==> config.mk <==
export PLATFORM = ihp-sg13g2
export DESIGN_NAME = uart_receiver
export DESIGN_NICKNAME = d
export VERILOG_FILES = /design/src/rtl/lib_cpu_pkg.sv /design/src/rtl/sync_2ff.sv /design/src/rtl/uart_receiver.sv
export SDC_FILE = /design/constraint.sdc
export NUM_CORES = 1
export LEC_CHECK = 0
export BUFFER_PORTS_ARGS = -buffer_cell sg13g2_buf_2
export CAP_MARGIN = 20
export CELL_PAD_IN_SITES_DETAIL_PLACEMENT = 1
export CELL_PAD_IN_SITES_GLOBAL_PLACEMENT = 2
export CORE_MARGIN = 30
export CORE_UTILIZATION = 37
export CTS_CLUSTER_SIZE = 8
export DETAILED_ROUTE_END_ITERATION = 12
export HOLD_SLACK_MARGIN = 0.06
export PLACE_DENSITY = 0.87
export SYNTH_ARGS = -nofsm -noshare
export SYNTH_HDL_FRONTEND = slang
export SYNTH_SLANG_ARGS = --single-unit
==> constraint.sdc <==
create_clock -name clk -period 1.1 [get_ports clk]
set_input_delay 0.165 -clock clk [delete_from_list [all_inputs] [get_ports clk]]
set_output_delay 0.165 -clock clk [all_outputs]
set_load 0.02 [all_outputs]
==> src/rtl/lib_cpu_pkg.sv <==
// Shared CPU-side types; UART receive FSM state encoding.
package lib_cpu;

  typedef enum logic [2:0] {
    RX_IDLE,
    RX_START,
    RX_DATA,
    RX_STOP,
    RX_RECOVER
  } UART_RX_STATE;

endpackage

==> src/rtl/sync_2ff.sv <==
// Two-flop synchronizer for asynchronous inputs, with a selectable reset value.
module sync_2ff #(
  parameter int               WIDTH     = 1,
  parameter logic [WIDTH-1:0] RESET_VAL = '0
) (
  input  logic             clk,
  input  logic             reset,
  input  logic [WIDTH-1:0] d,
  output logic [WIDTH-1:0] q
);

  logic [WIDTH-1:0] meta;

  always_ff @(posedge clk or posedge reset) begin
    if (reset) begin
      meta <= RESET_VAL;
      q    <= RESET_VAL;
    end else begin
      meta <= d;
      q    <= meta;
    end
  end

endmodule

==> src/rtl/uart_receiver.sv <==
// 8N1 LSB-first UART receiver with a one-byte valid/ack buffer.
// Bytes land in rx_data one cycle after the mid-stop-bit sample.
module uart_receiver
  import lib_cpu::*;
#(
  parameter int WAIT = 100_000_000 / 115_200
) (
  input  logic       clk,
  input  logic       reset,
  input  logic       uart_rx,
  output logic [7:0] rx_data,
  output logic       rx_valid,
  input  logic       rx_ack,
  output logic       rx_overrun,
  output logic       rx_frame_err
);

  localparam int TW = $clog2(WAIT);
  // Timer counts down to zero, so a reload of N-1 spans N cycles.
  localparam logic [TW-1:0] T_FULL = TW'(WAIT - 1);
  localparam logic [TW-1:0] T_HALF = TW'(WAIT / 2 - 1);

  logic          rxs;
  UART_RX_STATE  state, state_nx;
  logic [TW-1:0] timer, timer_nx;
  logic [2:0]    bit_idx, bit_idx_nx;
  logic [7:0]    shreg, shreg_nx;
  logic          expired;
  logic          deliver;
  logic          frame_bad;

  sync_2ff #(.WIDTH(1), .RESET_VAL(1'b1)) u_sync (
    .clk   (clk),
    .reset (reset),
    .d     (uart_rx),
    .q     (rxs)
  );

  assign expired = (timer == '0);

  always_ff @(posedge clk or posedge reset) begin
    if (reset) begin
      state   <= RX_IDLE;
      timer   <= T_FULL;
      bit_idx <= '0;
      shreg   <= '0;
    end else begin
      state   <= state_nx;
      timer   <= timer_nx;
      bit_idx <= bit_idx_nx;
      shreg   <= shreg_nx;
    end
  end

  always_comb begin
    state_nx   = state;
    timer_nx   = expired ? timer : timer - TW'(1);
    bit_idx_nx = bit_idx;
    shreg_nx   = shreg;
    deliver    = 1'b0;
    frame_bad  = 1'b0;
    case (state)
      RX_IDLE: begin
        if (!rxs) begin
          state_nx = RX_START;
          timer_nx = T_HALF;
        end
      end
      RX_START: begin
        if (expired) begin
          timer_nx = T_FULL;
          if (!rxs) begin
            state_nx   = RX_DATA;
            bit_idx_nx = '0;
          end else begin
            state_nx = RX_IDLE;
          end
        end
      end
      RX_DATA: begin
        if (expired) begin
          shreg_nx = {rxs, shreg[7:1]};
          timer_nx = T_FULL;
          if (bit_idx == 3'd7) state_nx = RX_STOP;
          else                 bit_idx_nx = bit_idx + 3'd1;
        end
      end
      RX_STOP: begin
        if (expired) begin
          timer_nx = T_FULL;
          if (rxs) begin
            deliver  = 1'b1;
            state_nx = RX_IDLE;
          end else begin
            frame_bad = 1'b1;
            state_nx  = RX_RECOVER;
          end
        end
      end
      RX_RECOVER: begin
        // Hold off until the line returns high so a break is not decoded as 0x00s.
        if (rxs) begin
          state_nx = RX_IDLE;
          timer_nx = T_FULL;
        end
      end
      default: state_nx = RX_IDLE;
    endcase
  end

  always_ff @(posedge clk or posedge reset) begin
    if (reset) begin
      rx_data      <= 8'h00;
      rx_valid     <= 1'b0;
      rx_overrun   <= 1'b0;
      rx_frame_err <= 1'b0;
    end else begin
      rx_frame_err <= frame_bad;
      if (deliver) begin
        rx_valid <= 1'b1;
        if (!rx_valid || rx_ack) rx_data <= shreg;
      end else if (rx_ack && rx_valid) begin
        rx_valid <= 1'b0;
      end
      // A new overrun outranks a simultaneous ack clearing the flag.
      if (deliver && rx_valid && !rx_ack) rx_overrun <= 1'b1;
      else if (rx_ack && rx_valid)        rx_overrun <= 1'b0;
    end
  end

endmodule

Word level (Yosys, flattened, before mapping)
Index checks and enable logic that the tools add are counted.
{"block": "totals", "in_bits": 4, "ff_bits": 37, "output_inout_bits": 11, "elab_cells": 69}
{"block": "classes", "n_reduce_logical": 16, "muxes": 28, "n_eq_ne": 13, "add_sub_neg": 2}
{"operator": "10-bit 2-to-1 mux", "n": 4}
{"operator": "3-bit 2-to-1 mux", "n": 11}
{"operator": "10-bit one-hot mux with 3 select lines", "n": 1}
{"operator": "3-bit one-hot mux with 5 select lines", "n": 1}
{"operator": "2-bit inequality test, second input constant", "n": 7}
{"operator": "10-bit logical NOT", "n": 1}
{"operator": "10-bit by 1-bit subtractor with 10-bit output, second input constant", "n": 1}
{"operator": "1-bit 2-to-1 mux", "n": 9}
{"operator": "3-bit by 2-bit equality test with 1-bit output, second input constant", "n": 2}
{"operator": "3-bit equality test, second input constant", "n": 2}
{"operator": "3-bit one-hot mux with 2 select lines", "n": 1}
{"operator": "6-bit AND reduction", "n": 1}
{"operator": "2-bit nonzero test", "n": 3}
{"operator": "5-bit AND reduction", "n": 1}
{"operator": "2-bit AND reduction", "n": 2}
{"operator": "3-bit by 1-bit adder with 3-bit output, second input constant", "n": 1}
{"operator": "3-bit by 1-bit equality test with 1-bit output, second input constant", "n": 1}
{"operator": "1-bit logical AND", "n": 3}
{"operator": "3-bit logical NOT", "n": 1}
{"operator": "3-bit OR reduction", "n": 1}
{"operator": "1-bit logical NOT", "n": 2}
{"operator": "2-bit 2-to-1 mux", "n": 1}
{"operator": "2-bit by 1-bit inequality test with 1-bit output, second input constant", "n": 1}
{"operator": "1-bit logical OR", "n": 1}

Longest topological paths before layout
Gate-level depths: netlist of run 1.
{"block": "logic_depth", "ltp_word": 6, "ltp_mapped": 6, "depth_no_buf": 4}

Hierarchy
A second synthesis of run 1 with hierarchy kept.
{"block": "unflattened", "hier_cells": 164, "hier_area_um2": 3136.9}
{"mod": "uart_receiver", "n_inst": 1, "cells_each": 159, "seq_area_each_um2": 1714.6, "area_per_inst_um2": 3017.2}
{"mod": "sync_2ff", "n_inst": 1, "cells_each": 5, "seq_area_each_um2": 98.0, "area_per_inst_um2": 119.8}

Least setup slack after synthesis of run 1
No wires, ideal clock.
{"block": "synth_path", "kind": "register to register", "startpoint": "register timer[0]", "endpoint": "register state[0]", "n_path_buf": 2, "setup_time_ps": 138, "period_less_slack_ps": 1074, "arrival_ps": 936, "stages_incl_launch_ff": 7, "t_required_ps": 962, "path_slack_ps": 26, "cell_sequence": "dfrbpq_1 > nand3b_1 > buf_4 > or4_1 > buf_4 > or4_1 > a221oi_1"}
{"block": "synth_between", "elab_chain_len": 3, "elab_cells_between_ends": 5, "classes_between": "eq/ne: 3; reduce/logical: 2"}
{"element": "start: declaration", "line": "uart_receiver.sv:25", "rtl": "logic [TW-1:0] timer, timer_nx;"}
{"element": "start signal: assignment", "line": "uart_receiver.sv:49", "rtl": "timer <= timer_nx;"}
{"element": "10-bit logical NOT *", "line": "uart_receiver.sv:39", "rtl": "assign expired = (timer == '0);"}
{"element": "2-bit inequality test (no line)"}
{"element": "6-bit AND reduction (no line) *"}
{"element": "end signal: assignment", "line": "uart_receiver.sv:48", "rtl": "state <= state_nx;"}
{"element": "end: declaration", "line": "uart_receiver.sv:24", "rtl": "UART_RX_STATE state, state_nx;"}
Mark *: on every way between the ends. The rest lies on a longest branch, timed or not.
A chain may end at the register's enable or synchronous reset.

Worst setup path in the final report of run 1
{"block": "layout_path", "startpoint": "register timer[2]", "endpoint": "register shreg[3]"}
{"block": "layout_between", "elab_chain_len": 2}
{"element": "10-bit logical NOT", "line": "uart_receiver.sv:39"}
{"element": "2-bit AND reduction (no line)"}
{"element": "end signal: assignment", "line": "uart_receiver.sv:51", "rtl": "shreg <= shreg_nx;"}
{"element": "end: declaration", "line": "uart_receiver.sv:27", "rtl": "logic [7:0] shreg, shreg_nx;"}
No other way between the ends.

==> flow_summary.json, run 1 <==
{
  "status": "complete, but fails checks",
  "violations": "setup timing",
  "hold_viol": 0,
  "power_w": 0.00291,
  "period_share": 1.09,
  "worstSetupEndpoint": "shreg[3]$_DFFE_PP0P_",
  "multi_input_area_um2": 1330,
  "rows": 24,
  "drt-pass1-iter-count": 4,
  "syn_nets": 176,
  "holdCritPathClass": "in -> reg",
  "synthTopCellsByArea": "dfrbpq_1 55%, mux2_1 9.4%, nor2_1 3.1%",
  "synth_top_area_share": 0.550,
  "maxSlewHeadroom": 0.907,
  "grt_pass1_wl_um": 9540,
  "portBuffers": 14,
  "area_growth_pct": 18.1,
  "crit_top_cell": "buf_2",
  "synth_seq_cells": 37,
  "worstPathMaxFanout": 8,
  "drv_slew": 0,
  "rrSetupSlack_ps": -100,
  "drv_cap": 0,
  "ios": 15,
  "dp_slack_ps": -104,
  "worst_slack_ps": -97.1,
  "h-tree-depth": 3,
  "synth_most_common_cell": "dfrbpq_1",
  "numCtsBuffers": 9,
  "worstSetupEndpointType": "register",
  "max_freq_mhz": 835,
  "die_y_um": 154,
  "p_per_area_nw_per_um2": 749,
  "p_comb_frac": 0.116,
  "dp_hpwl_um": 4700,
  "num_vias": 1436,
  "crit_cells": 7,
  "cts_max_path_buffers": 2,
  "synth_cell_types": 29,
  "vias_per_cell": 6.14,
  "synth_common_cells": "37 x dfrbpq_1, 17 x mux2_1, 14 x nor2_1, 10 x a21oi_1, 9 x inv_1",
  "power_frac_clock": 0.213,
  "crit_chain": "nand3b_1 > buf_2 > nor4_2 > buf_2 > nand3_1 > buf_8 > mux2_1",
  "fill_cells": 584,
  "antenna_found_initial": 0,
  "worstPathArrival_ps": 1310,
  "reg2reg_depth": 7,
  "finalSetupViolCount": 23,
  "die_area_um2": 23800,
  "wl_per_cell_um": 26.3,
  "synth_area_leader_cell": "dfrbpq_1",
  "p_switching_w": 0.000513,
  "r2r_end": "shreg[3]$_DFFE_PP0P_",
  "whs_ps": 84.9,
  "cts_tree": "done",
  "wl_um": 6150,
  "clock_sinks": 37,
  "rsz0062_at_grt": "true",
  "cp_top_family": "simple AND/OR/NAND/NOR gates",
  "setup.worst_path.class": "reg -> reg",
  "tightest_slew_ps": 233,
  "fin_tns_setup_ps": -1100,
  "track_usage": 0.0364,
  "nWellTaps": 0,
  "drc": 0,
  "grt_overflow": 0,
  "p_seq_frac": 0.671,
  "synth_cells": 172,
  "grt_pass1_vias": 1512,
  "netlist_area_um2": 3290,
  "crit_required_ps": 1210,
  "crit_buf_inv": 3,
  "startpoint": "timer[2]$_DFF_PP0_",
  "fin_crit_ps": 1200,
  "crit_slowest_cell": "dfrbpq_1",
  "seq_area_um2": 1810,
  "initial_core_util": 0.386,
  "n_antenna_cell": 0,
  "drv_fanout": 0,
  "syn_avg_cell_area_um2": 19.2,
  "ys_warn_count": 1,
  "skew_ps": 8.63,
  "dp.cells": 214,
  "start_kind": "register",
  "clockRootBuffer": "buf_4",
  "internal_power_w": 0.00240,
  "die_width_um": 154,
  "fin_nets": 237,
  "p_leak_nw": 289,
  "gp_congestion": 0.486,
  "timing.rr.start": "timer[2]$_DFF_PP0_",
  "drive_gt1_frac": 0.192,
  "ys.flop_type": "dfrbpq_1",
  "drt_iter0_drc": 55,
  "core-area_um2": 8530,
  "swShare": 0.176,
  "ant_nets": 0,
  "instances_no_fill": 234,
  "path_clk_slew_ps": 40,
  "insertion_delay_ps": 230,
  "vdd_ir_drop_max_uv": 5970,
  "grt_max_degree": 9,
  "slowest_delay_ps": 180,
  "seq_area_frac_synth": 0.550
}
## layout make-up
cell class,instances,share of cell area
timing repair buffer,60,0.141
sequential,37,0.466
clock inverter,3,0.00420
clock buffer,9,0.0336
inverter,9,0.0126
multi-input combinational,116,0.342
## power by group through the flow
stage          Clock [W]  Combinational [W]  Sequential (W)
2_1_floorplan          0           0.000162         0.00199
3_3_place_gp           0           0.000268         0.00197
3_5_place_dp           0           0.000275         0.00198
4_1_cts         0.000641           0.000304         0.00195
5_1_grt         0.000691           0.000378         0.00196
6_report        0.000620           0.000339         0.00195
## sequential cells by signal, summed over array words and instances (netlist names)
name          cells
rx_frame_err      1
u_sync.meta       1
rx_overrun        1
bit_idx           3
state             3
rx_valid          1
u_sync.q          1
shreg             8
timer            10
rx_data           8
## how the worst min path moves through the flow
stage / from / to / slack [ps] / cells after the start
2_1_floorplan: u_sync.meta$_DFF_PP1_ / u_sync.q$_DFF_PP1_ / 180 / 0
3_3_place_gp: u_sync.meta$_DFF_PP1_ / u_sync.q$_DFF_PP1_ / 180 / 0
3_5_place_dp: u_sync.meta$_DFF_PP1_ / u_sync.q$_DFF_PP1_ / 190 / 0
4_1_cts: rx_ack / rx_overrun$_DFFE_PP0P_ / 70 / 2
5_1_grt: rx_ack / rx_overrun$_DFFE_PP0P_ / 70 / 2
6_report: rx_ack / rx_overrun$_DFFE_PP0P_ / 80 / 2
## layout by cell type (no fill, tap or decap), types with 5 or more instances in the layout
master	Yosys	layout
a221oi_1	6	6
buf_4	5	10
buf_2	2	27
inv_1	9	12
nand3_1	7	7
buf_1	3	28
nor2_1	14	14
dfrbpq_1	37	37
a21oi_1	10	10
nand2b_1	5	5
o21ai_1	6	6
mux2_1	17	17
nand2_1	6	6
nor3_1	7	6
## cells by family (layout without fill, tap and decap cells)
| group | count (synthesis) | in the layout | share of synthesized area |
|---|---|---|---|
| and+or+nand+nor | 66 | 66 | 0.193 |
| buffers and inverters | 19 | 81 | 0.0490 |
| muxes | 17 | 17 | 0.0936 |
| DFF | 37 | 37 | 0.550 |
| xor gates and xnor gates | 5 | 5 | 0.0220 |
| AOI/OAI and AO/OA | 28 | 28 | 0.0925 |
## timing repair
item | 4_1_cts | 5_1_grt
cloned | 0 | 0
hold endpoints to repair | 1 | 0
setup buffers | 3 | 5
hold buffers | 1 | 0
gates resized for setup | 3 | 7
pin swaps | 0 | 3
endpoints found under the setup margin | 7 | 32
## layer usage
layer,track usage,routed length [µm],vias to the layer above
Metal1,-,-,764
Metal2,0.0940,3480,641
Metal3,0.0552,2510,31
Metal4,0.000760,163,0
Metal5,0,0,-
## metrics by stage
step	cell area [µm²]	util
final	3890	0.456
after global routing	3890	0.456
after CTS	3810	0.446
after detailed placement	3610	0.423
after global placement	3610	0.423
after floorplan	3290	-
Note: power is estimated with default switching activity, not from simulation.
==> inputs of run 2 (changes only) <==
Settings changed: CORE_ASPECT_RATIO set to 1.75, CTS_CLUSTER_DIAMETER set to 150.
==> flow_summary.json, run 2 (synthesis gave the netlist of run 1 again) <==
{
  "crit_required_ps": 1210,
  "die_y_um": 185,
  "dp_slack_ps": -27.2,
  "worstSetupEndpointType": "register",
  "n_antenna_cell": 0,
  "skew_ps": 6.07,
  "drc": 0,
  "p_per_area_nw_per_um2": 739,
  "grt_max_degree": 9,
  "fill_cells": 591,
  "core-area_um2": 8590,
  "maxSlewHeadroom": 0.899,
  "holdCritPathClass": "in -> reg",
  "layout_commonest_cell": "dfrbpq_1",
  "gp_congestion": 0.483,
  "rows": 32,
  "area_growth_pct": 18.2,
  "largest_reg_flops": 10,
  "reg_top3": "timer (10), rx_data (8), shreg (8)",
  "portBuffers": 14,
  "dp_hpwl_um": 5010,
  "insertion_delay_ps": 230,
  "drv_fanout": 0,
  "vdd_ir_drop_max_uv": 7110,
  "fin_crit_ps": 1110,
  "period_share": 1.01,
  "grt_overflow": 0,
  "antenna_found_initial": 0,
  "worstPathArrival_ps": 1230,
  "power_w": 0.00288,
  "max_freq_mhz": 899,
  "wl_um": 6490,
  "grt_pass1_wl_um": 10300,
  "start_kind": "register",
  "drv_cap": 0,
  "vias_per_cell": 6.30,
  "die_area_um2": 24300,
  "whs_ps": 96.8,
  "clock_sinks": 37,
  "die_width_um": 131,
  "status": "complete, but fails checks",
  "drive_gt1_frac": 0.174,
  "path_clk_slew_ps": 40,
  "tightest_slew_ps": 253,
  "p_leak_nw": 290,
  "clockRootBuffer": "buf_4",
  "initial_core_util": 0.383,
  "drt_iter0_drc": 79,
  "cts_max_path_buffers": 2,
  "fin_tns_setup_ps": -19.4,
  "multi_input_area_um2": 1330,
  "worst_slack_ps": -12.9,
  "final_cell_mix": "36 x dfrbpq_1, 34 x buf_1, 22 x buf_2, 17 x mux2_1, 14 x nor2_1",
  "grt_pass1_vias": 1502,
  "h-tree-depth": 3,
  "wl_per_cell_um": 27.5,
  "fin_nets": 239,
  "nWellTaps": 0,
  "hold_viol": 0,
  "setup.worst_path.class": "reg -> reg",
  "drt-pass1-iter-count": 4,
  "num_vias": 1486,
  "numCtsBuffers": 9,
  "seq_area_um2": 1810,
  "ios": 15,
  "ant_nets": 0,
  "finalSetupViolCount": 2,
  "rsz0062_at_grt": "true",
  "violations": "setup timing",
  "regMostFlops": "timer",
  "track_usage": 0.0389,
  "drv_slew": 0,
  "cts_tree": "done",
  "worstPathMaxFanout": 4
}
## run 2: final cells by class
class | instances | share of cell area
inverters | 9 | 0.0126
flip-flops and latches | 37 | 0.466
multi-input cells | 116 | 0.342
clock inverters | 3 | 0.00419
clock buffers | 9 | 0.0335
repair buffers | 62 | 0.142
## run 2: metal layers
metal | wire [µm] | share of wire | vias to the layer above | GRT usage
Metal3 | 2260 | 0.35 | 16 | 0.0483
Metal1 | - | - | 770 | -
Metal5 | 0 | 0 | - | 0
Metal4 | 68 | 0.010 | 0 | 0.000381
Metal2 | 4160 | 0.64 | 700 | 0.116
## run 2: what timing repair did
item                                   CTS  global route
setup endpoints to repair                7            27
pin swaps                                2             3
setup buffers                            2             5
hold buffers                             1             0
endpoints found under the hold margin    1             0
resized for setup                        4             3
## run 2: where the power goes
part / switching, W / internal (W) / total (W)
Sequential: 0.0000351 / 0.00192 / 0.00196
Combinational: 0.000159 / 0.000130 / 0.000289
Clock: 0.000321 / 0.000308 / 0.000629
## run 2: worst max-delay path, cell delays in order (launching register included)
cell and delay [ps]:
dfrbpq_1 180, nand3b_1 130, buf_1 100, or4_1 200, buf_2 110, or3_2 170, mux2_1 110
## run 2: path summary, 6_finish.rpt
check,to,slack (ps),cells past startpoint,start
setup reg to reg,bit_idx[2]$_DFFE_PP0P_,-10,6,timer[2]$_DFF_PP0_
setup / recovery,bit_idx[2]$_DFFE_PP0P_,-10,6,timer[2]$_DFF_PP0_
min in group asynchronous,rx_data[4]$_DFFE_PP0P_,260,2,reset
hold reg to reg,u_sync.q$_DFF_PP1_,200,0,u_sync.meta$_DFF_PP1_
hold / removal,rx_overrun$_DFFE_PP0P_,100,2,rx_ack
max in group asynchronous,rx_data[5]$_DFFE_PP0P_,530,3,reset
## run 2: per-stage QoR
step | cells | util | cell area [µm²]
after floorplan | 172 | - | 3290
after global placement | 216 | 0.425 | 3650
after detailed placement | 216 | 0.425 | 3650
after CTS | 231 | 0.447 | 3840
after global routing | 236 | 0.453 | 3900
final | 236 | 0.453 | 3900
==> inputs of run 3 (changes only) <==
Settings changed: PLACE_DENSITY 0.87 to 0.88, SYNTH_HIERARCHICAL set to 1.
==> flow_summary.json, run 3 <==
{
  "vias_per_cell": 6.32,
  "synth_area_leader_cell": "dfrbpq_1",
  "insertion_delay_ps": 230,
  "fin_tns_setup_ps": -609,
  "netlist_area_um2": 3140,
  "fin_crit_ps": 1150,
  "power_frac_clock": 0.207,
  "p_per_area_nw_per_um2": 788,
  "p_switching_w": 0.000588,
  "dp_slack_ps": -116,
  "layout_commonest_cell": "dfrbpq_1",
  "clock_sinks": 37,
  "skew_ps": 10.2,
  "holdCritPathClass": "in -> reg",
  "internal_power_w": 0.00245,
  "reg_top3": "timer (10), rx_data (8), shreg (8)",
  "gp_congestion": 0.482,
  "synth_seq_cells": 37,
  "grt_pass1_wl_um": 9930,
  "cts_tree": "done",
  "n_antenna_cell": 0,
  "worst_slack_ps": -53.1,
  "track_usage": 0.0384,
  "h-tree-depth": 3,
  "core-area_um2": 8360,
  "rows": 32,
  "ant_nets": 0,
  "rsz0062_at_grt": "true",
  "hold_viol": 0,
  "max_freq_mhz": 867,
  "p_seq_frac": 0.662,
  "cts_max_path_buffers": 2,
  "die_width_um": 130,
  "portBuffers": 14,
  "syn_avg_cell_area_um2": 19.1,
  "maxSlewHeadroom": 0.917,
  "finalSetupViolCount": 22,
  "syn_nets": 168,
  "grt_pass1_vias": 1454,
  "stdcell_area_um2": 3850,
  "die_y_um": 182,
  "instances_no_fill": 228,
  "p_leak_nw": 278,
  "dp_hpwl_um": 5030,
  "tightest_slew_ps": 209,
  "synthTopCellsByArea": "dfrbpq_1 58%, mux2_1 8.7%, nand2_1 3.5%",
  "drive_gt1_frac": 0.281,
  "clockRootBuffer": "buf_4",
  "grt_max_degree": 9,
  "synth_cells": 164,
  "synth_most_common_cell": "dfrbpq_1",
  "worstSetupEndpointType": "register",
  "swShare": 0.194,
  "initial_core_util": 0.375,
  "period_share": 1.05,
  "seq_area_frac_synth": 0.578,
  "path_clk_slew_ps": 50,
  "largest_reg_flops": 10,
  "grt_overflow": 0,
  "wl_um": 6500,
  "crit_required_ps": 1180,
  "drv_cap": 0,
  "area_growth_pct": 22.8,
  "regMostFlops": "timer",
  "final_cell_mix": "34 x dfrbpq_1, 28 x buf_2, 24 x buf_1, 15 x mux2_1, 14 x nor2_1",
  "drv_fanout": 0,
  "dp.cells": 206,
  "violations": "setup timing",
  "ys.flop_type": "dfrbpq_1",
  "start_kind": "register",
  "antenna_found_initial": 0,
  "ios": 15,
  "fin_nets": 231,
  "wl_per_cell_um": 28.5,
  "ys_warn_count": 4,
  "drt_iter0_drc": 72,
  "synth_top_area_share": 0.578,
  "synth_common_cells": "37 x dfrbpq_1, 15 x mux2_1, 15 x nand2_1, 14 x nor2_1, 10 x o21ai_1",
  "worstPathArrival_ps": 1240,
  "num_vias": 1441,
  "drt-pass1-iter-count": 4,
  "p_comb_frac": 0.132,
  "status": "complete, but fails checks",
  "drc": 0,
  "worstPathMaxFanout": 4,
  "final_util": 0.461,
  "setup.worst_path.class": "reg -> reg",
  "numCtsBuffers": 9,
  "drv_slew": 0,
  "die_area_um2": 23600,
  "vdd_ir_drop_max_uv": 3920,
  "nWellTaps": 0,
  "synth_cell_types": 27,
  "placed_cell_area_um2": 3500
}
==> run 3: cells by family after synthesis <==
| family | count (synthesis) | synth area share |
|---|---|---|
| mux | 15 | 0.0868 |
| compound gates | 25 | 0.0821 |
| xor+xnor | 5 | 0.0231 |
| buf+inv | 18 | 0.0474 |
| simple gates | 64 | 0.183 |
| flops | 37 | 0.578 |
==> run 3: final timing paths <==
check | slack [ps] | depth (start not counted) | endpoint | startpoint
min in group asynchronous | 140 | 2 | u_sync/meta$_DFF_PP1_ | reset
hold reg to reg | 200 | 0 | u_sync/q$_DFF_PP1_ | u_sync/meta$_DFF_PP1_
setup reg to reg | -50 | 6 | state[0]$_DFFE_PP0P_ | timer[2]$_DFF_PP0_
max in group asynchronous | 560 | 3 | shreg[3]$_DFFE_PP0P_ | reset
setup / recovery | -50 | 6 | state[0]$_DFFE_PP0P_ | timer[2]$_DFF_PP0_
hold / removal | 100 | 2 | rx_overrun$_DFFE_PP0P_ | rx_ack
==> run 3: layout make-up <==
type	instances	area [µm²]
Clock buffer	9	131
Clock inverter	3	16.3
Fill cell	583	4510
Inverter	10	59.9
Multi-Input combinational cell	109	1250
Sequential cell	37	1820
Timing Repair Buffer	60	582
==> run 3: worst max-delay path, stage by stage (launching register included) <==
cell	delay [ps]
dfrbpq_1	180
nand3b_1	150
nor4_2	140
and2_2	170
buf_2	90
nand4_1	130
a221oi_1	160
==> run 3: per-layer routing <==
metal	wire length [µm]	vias to the layer above	GRT usage
Metal1	-	729	-
Metal2	4320	686	0.122
Metal3	2060	26	0.0425
Metal4	128	0	0
Metal5	0	-	0
==> run 3: power by group through the flow <==
stage | combinational [W] | sequential [W] | clock [W]
CTS | 0.000346 | 0.00201 | 0.000633
global placement | 0.000279 | 0.00202 | 0
floorplan | 0.000191 | 0.00203 | 0
global route | 0.000442 | 0.00202 | 0.000688
finish | 0.000399 | 0.00201 | 0.000627
detailed placement | 0.000311 | 0.00203 | 0
==> run 3: timing repair <==
action / 4_1_cts / 5_1_grt
setup endpoints to repair: 26 / 31
hold buffers: 1 / 0
resized for setup: 6 / 22
setup buffers: 6 / 4
pin swaps: 7 / 12
endpoints found under the hold margin: 1 / 0
==> run 3: stage by stage <==
| stage | total power [W] | hold slack [ps] |
|---|---|---|
| after CTS | 0.00299 | 90.4 |
| final | 0.00304 | 101 |
| after detailed placement | 0.00234 | 190 |
| after floorplan | 0.00222 | 184 |
| after global placement | 0.00230 | 188 |
| after global routing | 0.00315 | 87.8 |
